===== src/rtl/mux_rr_arbiter.sv =====
// Round-robin arbiter for a shared 4:1 mux_gate.
// Registered one-hot grant, mux select, busy and switch pulse.
module mux_rr_arbiter #(
  parameter int MAX_HOLD = 8,
  parameter int CNT_W    = 8
) (
  input  logic       clk,
  input  logic       rst,
  input  logic [3:0] req,
  output logic [3:0] grant,
  output logic [1:0] select,
  output logic       busy,
  output logic       switch_p
);

  typedef enum logic {
    S_IDLE,
    S_GRANT
  } state_t;

  localparam logic [CNT_W-1:0] HOLD_MAX = CNT_W'(MAX_HOLD - 1);

  state_t           r_state;
  state_t           w_state_nxt;
  logic [1:0]       r_ptr;
  logic [CNT_W-1:0] r_cnt;
  logic [3:0]       r_grant;
  logic [1:0]       r_select;
  logic             r_busy;
  logic             r_switch;

  logic [1:0]       w_ptr_nxt;
  logic [CNT_W-1:0] w_cnt_nxt;
  logic [3:0]       w_grant_nxt;
  logic [1:0]       w_select_nxt;
  logic             w_switch_nxt;

  logic [3:0]       w_others;
  logic             w_any_oth;
  logic             w_own_req;
  logic [1:0]       w_win_all;
  logic [1:0]       w_win_oth;
  logic             w_at_max;

  // First set bit of r scanning p+1, p+2, p+3, p (mod 4)
  function automatic logic [1:0] f_pick(
    input logic [3:0] r,
    input logic [1:0] p
  );
    logic [1:0] idx;
    logic       found;
    f_pick = p;
    found  = 1'b0;
    for (int k = 1; k <= 4; k++) begin
      idx = p + 2'(k);
      if (!found && r[idx]) begin
        f_pick = idx;
        found  = 1'b1;
      end
    end
  endfunction

  // Owner is the current select; the rest are contenders
  always_comb begin
    w_others  = req & ~(4'b0001 << r_select);
    w_any_oth = |w_others;
    w_own_req = req[r_select];
    w_win_all = f_pick(req, r_ptr);
    w_win_oth = f_pick(w_others, r_ptr);
    w_at_max  = (r_cnt == HOLD_MAX);
  end

  // State register
  always_ff @(posedge clk or posedge rst) begin
    if (rst) r_state <= S_IDLE;
    else     r_state <= w_state_nxt;
  end

  // Next-state logic: leave GRANT only when nobody is requesting
  always_comb begin
    w_state_nxt = r_state;
    unique case (r_state)
      S_IDLE:
        if (|req) w_state_nxt = S_GRANT;
      S_GRANT:
        if (!w_own_req && !w_any_oth) w_state_nxt = S_IDLE;
      default: w_state_nxt = S_IDLE;
    endcase
  end

  // Output logic: next grant, select, pointer, hold count, pulse
  always_comb begin
    w_grant_nxt  = r_grant;
    w_select_nxt = r_select;
    w_ptr_nxt    = r_ptr;
    w_cnt_nxt    = r_cnt;
    w_switch_nxt = 1'b0;
    unique case (r_state)
      S_IDLE: begin
        w_grant_nxt = 4'b0000;
        if (|req) begin
          w_grant_nxt  = 4'b0001 << w_win_all;
          w_select_nxt = w_win_all;
          w_ptr_nxt    = w_win_all;
          w_cnt_nxt    = '0;
          w_switch_nxt = 1'b1;
        end
      end
      S_GRANT: begin
        if (w_any_oth && (!w_own_req || w_at_max)) begin
          w_grant_nxt  = 4'b0001 << w_win_oth;
          w_select_nxt = w_win_oth;
          w_ptr_nxt    = w_win_oth;
          w_cnt_nxt    = '0;
          w_switch_nxt = 1'b1;
        end else if (!w_own_req) begin
          w_grant_nxt = 4'b0000;
          w_cnt_nxt   = '0;
        end else if (!w_at_max) begin
          w_cnt_nxt = r_cnt + 1'b1;
        end
      end
      default: w_grant_nxt = 4'b0000;
    endcase
  end

  // Registered outputs and arbitration bookkeeping
  always_ff @(posedge clk or posedge rst) begin
    if (rst) begin
      r_grant  <= 4'b0000;
      r_select <= 2'b00;
      r_busy   <= 1'b0;
      r_switch <= 1'b0;
      r_ptr    <= 2'd3;
      r_cnt    <= '0;
    end else begin
      r_grant  <= w_grant_nxt;
      r_select <= w_select_nxt;
      r_busy   <= |w_grant_nxt;
      r_switch <= w_switch_nxt;
      r_ptr    <= w_ptr_nxt;
      r_cnt    <= w_cnt_nxt;
    end
  end

  assign grant    = r_grant;
  assign select   = r_select;
  assign busy     = r_busy;
  assign switch_p = r_switch;

endmodule


===== config.mk =====
export PLATFORM = asap7
export DESIGN_NAME = mux_rr_arbiter
export DESIGN_NICKNAME = d
export VERILOG_FILES = /design/src/rtl/mux_rr_arbiter.sv
export SDC_FILE = /design/constraint.sdc
export NUM_CORES = 1
export LEC_CHECK = 0
export ABC_AREA = 1
export BUFFER_PORTS_ARGS = -buffer_cell BUFx4_ASAP7_75t_R
export CORE_MARGIN = 1
export CORE_UTILIZATION = 60
export CORNER = TC
export CTS_CLUSTER_SIZE = 8
export DETAILED_ROUTE_END_ITERATION = 16
export GPL_ROUTABILITY_DRIVEN = 0
export PLACE_DENSITY = 0.81
export SYNTH_ARGS = -nofsm -noshare
export SYNTH_HDL_FRONTEND = slang
export SYNTH_SLANG_ARGS = --single-unit
export TNS_END_PERCENT = 100

===== constraint.sdc =====
# times in ps, capacitances in fF
create_clock -name clk -period 590 [get_ports clk]
set_input_delay 0 -clock clk [delete_from_list [all_inputs] [get_ports clk]]
set_output_delay 0 -clock clk [all_outputs]
set_load 1 [all_outputs]

-- Word level (Yosys, flattened, before mapping)
Cells that the tools add are included.
- add/subtract/negate cells: 4
- order comparisons: 5
- equality and inequality tests: 4
- shift-type cells: 3
- muxes and demuxes: 49
- bitwise gates (word level): 3
- reduce and logical (&&, ||, !) cells: 22
- operator list (cell ; count):
    $mux 8 ; 4
    $mux 2 ; 10
    $bmux 1 s2 ; 9
    $mux 1 ; 18
    $pmux 8 s2 ; 1
    $lt 2x3->1 const B ; 5
    $mux 4 ; 3
    $reduce_or 4->1 ; 3
    $shl 1x2->4 const A ; 3
    $add 8x1->8 const B ; 1
    $eq 8x3->1 const B ; 1
    $logic_and 1x1->1 ; 8
    $logic_not 1->1 ; 8
    $pmux 4 s2 ; 1
    $add 2x2->2 const B ; 2
    $and 4x4->4 ; 1
    $ne 4x3->1 const B ; 1
    $not 4->4 ; 1
    $pmux 1 s2 ; 2
    $pmux 2 s2 ; 1
    $reduce_and 2->1 ; 2
    $add 2x1->2 const B ; 1
    $ne 2x1->1 const B ; 1
    $ne 2x2->1 const B ; 1
    other kinds (2) ; 2
- flip-flop bits (word level): 19
- input port bits: 6
- output and inout bits: 8
- word-level logic and storage cells: 97

-- Logic depth before layout (Yosys ltp)
Gate-level depths: netlist of run 1.
- depth in word-level cells: 19
- depth in mapped cells: 13
- mapped depth without buffers: 12

-- Worst setup path before layout of run 1
No wires, ideal clock.
- path type: register -> register
- from: register r_ptr[0]
- to: register r_busy, in the netlist busy
- library setup time: 22.4 ps
- arrival: 283.6 ps
- data required time: 567.6 ps
- slack: 284.1 ps
- stages on the path, launching flop included: 13
- path buffers: 1
- clock period less this slack: 305.9 ps
- path through: DFFASRHQNx1 -> INVx2 -> BUFx6f -> NAND2x1 -> AOI21x1 -> NOR2x1 -> NAND2x1 -> NAND2x1 -> NAND3x1 -> NAND3x1 -> OAI21x1 -> NOR2x1 -> NAND2x1
- longest elaborated chain between the ends: 17
- elaborated cells between the ends (all ways): 51
- classes of those cells: 3 x add/sub; 2 x shift; 33 x mux; 13 x reduce/logical
- ends and longest elaborated chain (item ; line ; source):
    from (decl) ; 25 ; logic [1:0] r_ptr;
    from (signal assigned) ; 141 ; r_ptr <= w_ptr_nxt;
    $add 2x1->2 ; 55 ; idx = p + 2'(k);
    $bmux 1 s2 ; 56 ; if (!found && r[idx]) begin
    $mux 1 (not written as such) ; 56 ;
    $mux 1 ; 56 ;
    $logic_not 1->1 ; 56 ;
    $logic_and 1x1->1 ; 56 ;
    $mux 1 ; 56 ;
    $logic_not 1->1 ; 56 ;
    [2 not listed] ; -- ;
    $logic_not 1->1 ; 56 ;
    $logic_and 1x1->1 ; 56 ;
    $mux 2 ; 56 ;
    $shl 1x2->4, on equally long branches ; 111, 102 ;
    $mux 4, on equally long branches ; 110, 101 ;
    $pmux 4 s2 (*) ; 98 ; unique case (r_state)
    named net w_grant_nxt[2] ; 34 ; logic [3:0] w_grant_nxt;
    $reduce_or 4->1 (*) ; 139 ; r_busy <= |w_grant_nxt;
    to (signal assigned) ; 139 ;
    to (decl) ; 29 ; logic r_busy;
The timed path passes the listed nets; every way through them passes the cells marked *. The select of a mux whose other input is x is not followed.
A chain may end at the register's enable or synchronous reset.

-- Final worst setup path of run 1
Same ends and word-level chain as after synthesis.

==> results.sh, run 1 <==
export IMPL_path_cells="INVx2 -> NOR2x2 -> NOR2x2 -> INVx3 -> OAI21x1 -> OAI21x1 -> NAND3x1 -> NAND3x1 -> OAI21x1 -> NOR2x1 -> NAND2x1"
export IMPL_h_tree_depth=1
export IMPL_die_h_um=8.58
export IMPL_cts_sinks=19
export IMPL_numCtsBuffers=3
export IMPL_criticalPathCategory="register to register"
export IMPL_final_setup_viol_count=0
export IMPL_period_minus_slack_ps=418
export IMPL_worstSetupEndpointType="register"
export IMPL_finalHoldViolations=0
export IMPL_track_usage_pct=6.61
export IMPL_syn_avg_cell_area_um2=0.126
export IMPL_fp_row_count=24
export IMPL_yosys_register_bits=19
export IMPL_hold_ws_ps=5.85
export IMPL_dpl_instance_area_um2=28.2
export IMPL_clock_path_buffers=2
export IMPL_synthFlopType="DFFASRHQNx1"
export IMPL_wl_m3_um=178
export IMPL_final_antenna_net_count=0
export IMPL_finalCritPeriodShare_pct=70.8
export IMPL_wl_per_cell_um=1.31
export IMPL_cts_root_buffer="BUFx2"
export IMPL_syn_cell_area_um2=26.0
export IMPL_cts_clk_slew_worst_paths_ps=31
export IMPL_crit_top_cell="OAI21x1"
export IMPL_wl_m4_um=35
export IMPL_ios=14
export IMPL_dpl_cell_count=277
export IMPL_layout_common_cells="27 x NOR2x1, 25 x INVx1, 25 x NAND2x1, 20 x OAI21x1"
export IMPL_grt_start_max_net_pins=20
export IMPL_max_slew_margin_rel_pct=48.3
export IMPL_cts_setup_buffers=0
export IMPL_p_total_mw=0.312
export IMPL_worst_clock_skew_ps=3.51
export IMPL_cts_resized=0
export IMPL_cp_slowest_stage_delay_ps=122
export IMPL_antenna_cells=0
export IMPL_drt_initial_drc_count=27
export IMPL_total_leakage_power_nw=19.1
export IMPL_final_area_um2=28.5
export IMPL_required_ps=618
export IMPL_syn_instance_count=206
export IMPL_cts_tree="built"
export IMPL_crit_family="simple AND/OR/NAND/NOR gates"
export IMPL_ys_seq_area_share_pct=27.7
export IMPL_synth_distinct_cells=27
export IMPL_synth_top_area_share_pct=27.7
export IMPL_async_flop_share_pct=100
export IMPL_die_width_um=8.58
export IMPL_p_per_area_nw_per_um2=10900
export IMPL_critPathMaxFanout=11
export IMPL_fin_tns_setup_ps=0
export IMPL_first_pass_iters=2
export IMPL_worst_pin_slew_ps=166
export IMPL_vias=1656
export IMPL_start_util_pct=61.3
export IMPL_layoutNonFillerInstCount=282
export IMPL_finalMaxSlewViolations=0
export IMPL_setup_slack_ps=172
export IMPL_final_util_pct=67.4
export IMPL_ir_drop_mv=2.18
export IMPL_drive_gt1_share_pct=22.6
export IMPL_arrival_ps=446
export IMPL_fmax_mhz=2390
export IMPL_m2Wirelength_um=150
export IMPL_core_um2=42.3
export IMPL_min_delay_path_class="input pin to register"
export IMPL_final_common_cell="NOR2x1"
export IMPL_layout_nets=241
export IMPL_grt_setup_unrepaired="no"
export IMPL_numPortBuffers=13
export IMPL_status="finished, final reports clean"
export IMPL_grt_pass1_vias=1491
export IMPL_place_ws_ps=174
export IMPL_hpwl_um=318
export IMPL_path_buf_inv=2
export IMPL_grt_pass1_wl_um=646
export IMPL_cp_start_kind="register"
export IMPL_insertion_delay_ps=45
export IMPL_drc=0
export IMPL_synth_top_cell_by_area="DFFASRHQNx1"
export IMPL_die_area_um2=73.6
export IMPL_area_delta_synth_final_pct=9.94
export IMPL_vias_per_cell=5.87
export IMPL_overflow=0
export IMPL_cp_slowest_cell="DFFASRHQNx1"
export IMPL_ys_warn_count=1
export IMPL_drv_cap=0
export IMPL_final_fill_count=246
export IMPL_netlist_top_cells_area="DFFASRHQNx1 28%, NOR2x1 9.1%, OAI21x1 9.0%"
export IMPL_wl_um=370
-- area by class of cell --
| class | instances | area (um^2) | area share [%] |
|---|---|---|---|
| Multi-Input combinational cell | 144 | 15.6 | 54.6 |
| Clock buffer | 4 | 0.292 | 1.02 |
| Sequential cell | 19 | 7.20 | 25.2 |
| Tap cell | 48 | 1.40 | 4.90 |
| Tie cell | 19 | 0.831 | 2.91 |
| Inverter | 34 | 1.84 | 6.44 |
| Timing Repair Buffer | 14 | 1.40 | 4.90 |
-- metal layers --
layer / vias to the layer above / GRT usage, % / part of all wire (%)
M4: 8 / 2.19 / 9.5
M3: 75 / 12.5 / 48
M6: 0 / 0 / 0
M1: 690 / - / -
M5: 0 / 1.21 / 1.6
M7: - / 0 / 0
M2: 883 / 16.2 / 41
-- timing repair --
item,4_1_cts,5_1_grt
endpoints found under the setup margin,0,0
hold buffers,1,0
endpoints found under the hold margin,17,0
-- worst reg2reg max path, stage by stage (launching register included) --
cell,delay [ps]
DFFASRHQNx1,122
INVx2,66
NOR2x2,29
NOR2x2,23
INVx3,17
OAI21x1,13
OAI21x1,28
NAND3x1,34
NAND3x1,20
OAI21x1,20
NOR2x1,15
NAND2x1,15
-- logic make-up after synthesis --
group,share of synthesized area [%]
simple gates,31.3
flops,27.7
other cells,0.168
xor+xnor,4.32
buf+inv,12.1
compound gates,24.4
-- synthesized netlist by cell type (2+ instances only) --
master,instances
OAI21x1,20
XOR2x2,6
BUFx12f,3
BUFx6f,2
AO22x1,7
OA21x2,2
INVx8,2
AND3x1,6
NOR2x2,7
INVx1,25
INVx3,3
NAND2x2,4
INVx2,4
NAND3x1,3
BUFx2,3
OR3x1,2
AOI21x1,15
NOR2x1,27
OAI22x1,3
AND2x2,6
AO21x1,8
DFFASRHQNx1,19
NAND2x1,25
-- sequential cells by signal (all words and copies together) (netlist names) --
signal	cells
r_cnt	8
busy	1
r_state	1
grant	4
select	2
r_ptr	2
switch_p	1
-- power breakdown --
group	internal [mW]	leakage, nW	total, mW	switching, mW
clock network	0.00693	0.273	0.0180	0.0111
registers	0.0455	3.00	0.0666	0.0211
logic	0.0842	15.9	0.228	0.143
total	0.137	19.1	0.312	0.176
-- final timing paths --
check	start	end	slack, ps	cells after the start
max	r_ptr[0]	busy	172	11
min	req[1]	r_state	6	2
max reg2reg	r_ptr[0]	busy	172	11
min reg2reg	r_cnt[1]	r_cnt[1]	61	1
max in group asynchronous	rst	r_ptr[0]	503	3
min in group asynchronous	rst	busy	14	3
No activity file was read; power rests on OpenSTA's default activity.
==> run 2: changes to the inputs <==
--- a/config.mk
+++ b/config.mk
@@ -5,7 +5,7 @@
 export SDC_FILE = /design/constraint.sdc
 export NUM_CORES = 1
 export LEC_CHECK = 0
-export ABC_AREA = 1
+export ABC_AREA = 0
 export BUFFER_PORTS_ARGS = -buffer_cell BUFx4_ASAP7_75t_R
 export CORE_MARGIN = 1
 export CORE_UTILIZATION = 60
@@ -13,7 +13,7 @@
 export CTS_CLUSTER_SIZE = 8
 export DETAILED_ROUTE_END_ITERATION = 16
 export GPL_ROUTABILITY_DRIVEN = 0
-export PLACE_DENSITY = 0.81
+export PLACE_DENSITY = 0.82
 export SYNTH_ARGS = -nofsm -noshare
 export SYNTH_HDL_FRONTEND = slang
 export SYNTH_SLANG_ARGS = --single-unit
==> constraint.sdc (replaced) <==
# times in ps, capacitances in fF
create_clock -name clk -period 420 [get_ports clk]
set_input_delay 0 -clock clk [delete_from_list [all_inputs] [get_ports clk]]
set_output_delay 0 -clock clk [all_outputs]
set_load 1 [all_outputs]
==> results.sh, run 2 <==
export IMPL_worst_pin_slew_ps=165
export IMPL_syn_cell_area_um2=21.8
export IMPL_worstSetupEndpointType="register"
export IMPL_overflow=0
export IMPL_yosys_register_bits=19
export IMPL_grt_pass1_wl_um=642
export IMPL_fin_tns_setup_ps=0
export IMPL_drv_cap=0
export IMPL_start_util_pct=61.1
export IMPL_h_tree_depth=1
export IMPL_layout_common_cells="19 x DFFASRHQNx1, 19 x TIEHIx1, 17 x INVx1, 14 x NAND2x1, 13 x BUFx4"
export IMPL_finalHoldViolations=0
export IMPL_ios=14
export IMPL_period_minus_slack_ps=363
export IMPL_die_area_um2=64.3
export IMPL_wl_um=373
export IMPL_synth_xor_area_share_pct=5.16
export IMPL_drc=0
export IMPL_largest_reg_flops=8
export IMPL_yosysMostFrequentCell="DFFASRHQNx1"
export IMPL_fp_row_count=22
export IMPL_area_delta_synth_final_pct=14.6
export IMPL_criticalPathCategory="register to register"
export IMPL_async_flop_share_pct=100
export IMPL_grt_start_max_net_pins=20
export IMPL_synth_distinct_cells=37
export IMPL_max_slew_margin_rel_pct=48.3
export IMPL_ys_seq_area_share_pct=33.1
export IMPL_track_usage_pct=7.48
export IMPL_p_total_mw=0.392
export IMPL_netlist_top_cells_area="DFFASRHQNx1 33%, NAND2x1 5.6%, AND2x2 4.8%"
export IMPL_cts_resized=0
export IMPL_die_width_um=8.02
export IMPL_ys_warn_count=1
export IMPL_fmax_mhz=2750
export IMPL_layout_nets=198
export IMPL_finalMaxSlewViolations=0
export IMPL_status="finished, final reports clean"
export IMPL_grt_pass1_vias=1467
export IMPL_worst_clock_skew_ps=3.79
export IMPL_synth_top_area_share_pct=33.1
export IMPL_cts_root_buffer="BUFx2"
export IMPL_finalCritPeriodShare_pct=86.4
export IMPL_required_ps=451
export IMPL_min_delay_path_class="input pin to register"
export IMPL_syn_instance_count=162
export IMPL_drt_initial_drc_count=40
export IMPL_synth_fa_ha_area_share_pct=0
export IMPL_synthTopCellsByCount="19 x DFFASRHQNx1, 17 x INVx1, 14 x NAND2x1"
export IMPL_synthFlopType="DFFASRHQNx1"
export IMPL_ir_drop_mv=5.33
export IMPL_hpwl_um=300
export IMPL_final_antenna_net_count=0
export IMPL_die_h_um=8.02
export IMPL_synth_top_cell_by_area="DFFASRHQNx1"
export IMPL_synth_comb_area_leader="compound AO/OA/AOI/OAI gates"
export IMPL_synth_compound_area_share_pct=28.9
export IMPL_arrival_ps=394
export IMPL_cts_sinks=19
export IMPL_numPortBuffers=13
export IMPL_clock_path_buffers=2
export IMPL_cts_clk_slew_worst_paths_ps=34
export IMPL_synth_simple_gate_area_share_pct=24.1
export IMPL_syn_avg_cell_area_um2=0.134
export IMPL_final_setup_viol_count=0
export IMPL_antenna_cells=0
export IMPL_top_register="r_cnt"
export IMPL_ctsHoldBuffers=1
export IMPL_critPathMaxFanout=9
export IMPL_numCtsBuffers=3
export IMPL_total_leakage_power_nw=17.1
export IMPL_vias_per_cell=6.55
export IMPL_grt_setup_unrepaired="no"
export IMPL_cts_tree="built"
export IMPL_drive_gt1_share_pct=33.0
export IMPL_p_per_area_nw_per_um2=15700
export IMPL_core_um2=35.6
export IMPL_first_pass_iters=4
export IMPL_wl_per_cell_um=1.59
export IMPL_cp_start_kind="register"
export IMPL_cts_setup_buffers=0
export IMPL_vias=1539
export IMPL_insertion_delay_ps=46
[run 2: changes by cell type in the layout (fill, tap and decap cells not counted), moves of 6 or more]
cell,previous run,this run
AND2x2,6,12
AO22x1,7,0
AOI21x1,15,3
INVx1,25,17
NAND2x1,25,14
NOR2x1,27,4
NOR2x2,7,0
OA211x2,0,6
OAI21x1,20,9
[run 2: path summary, 6_finish.rpt]
kind / from / endpoint / slack [ps] / cells after the start
setup / recovery: r_ptr[0] / select[0] / 57 / 7
hold / removal: req[1] / r_state / 3 / 2
setup reg to reg: r_ptr[0] / select[0] / 57 / 7
hold reg to reg: r_cnt[3] / r_cnt[3] / 64 / 1
max in group asynchronous: rst / r_ptr[0] / 336 / 3
min in group asynchronous: rst / busy / 13 / 3
[run 2: cells by family (layout without fill, tap and decap cells)]
| family | after synthesis | after routing |
|---|---|---|
| AND/OR/NAND/NOR | 56 | 56 |
| AO/OA/AOI/OAI | 50 | 50 |
| other | 1 | 19 |
| XOR/XNOR | 7 | 7 |
| buffers and inverters | 29 | 40 |
| flip-flops | 19 | 19 |
[run 2: area by class of cell]
type,instances,area (um^2)
clock buffer,4,0.423
timing repair buffer,16,1.57
multi-input combinational,113,12.6
tie,19,0.831
sequential,19,7.20
tap,44,1.28
inverter,20,0.977
fill,185,10.7
[run 2: per-stage QoR]
step / hold slack [ps] / cell area, um^2 / cells / worst slack, ps / util (%)
2_1_floorplan: 18.0 / 22.5 / 180 / 95.0 / -
3_5_place_dp: 51.4 / 24.4 / 230 / 63.3 / 68.6
4_1_cts: 1.55 / 24.9 / 235 / 61.1 / 70.0
3_3_place_gp: 51.5 / 24.4 / 230 / 68.5 / 68.6
5_1_grt: 1.58 / 24.9 / 235 / 45.7 / 70.0
6_report: 2.79 / 24.9 / 235 / 57.0 / 70.0
[run 2: where the power goes]
group,switching (mW),internal (mW),total [mW]
Sequential,0.0271,0.0692,0.0963
Clock,0.0170,0.0173,0.0343
Combinational,0.135,0.126,0.261
[run 2: critical path, stage by stage, from the launching register on]
cell         delay [ps]
DFFASRHQNx1          94
INVx1                53
AOI21x1              25
AO221x2              45
OA211x2              40
OR4x1                43
AO22x2               35
OAI21x1               9
[run 2: layer usage]
metal / wire (um) / track usage, % / vias to the layer above
M7: 0 / 0 / -
M6: 0 / 0 / 0
M5: 6 / 2.38 / 0
M4: 31 / 1.38 / 6
M3: 196 / 15.8 / 86
M2: 139 / 16.7 / 842
M1: - / - / 605
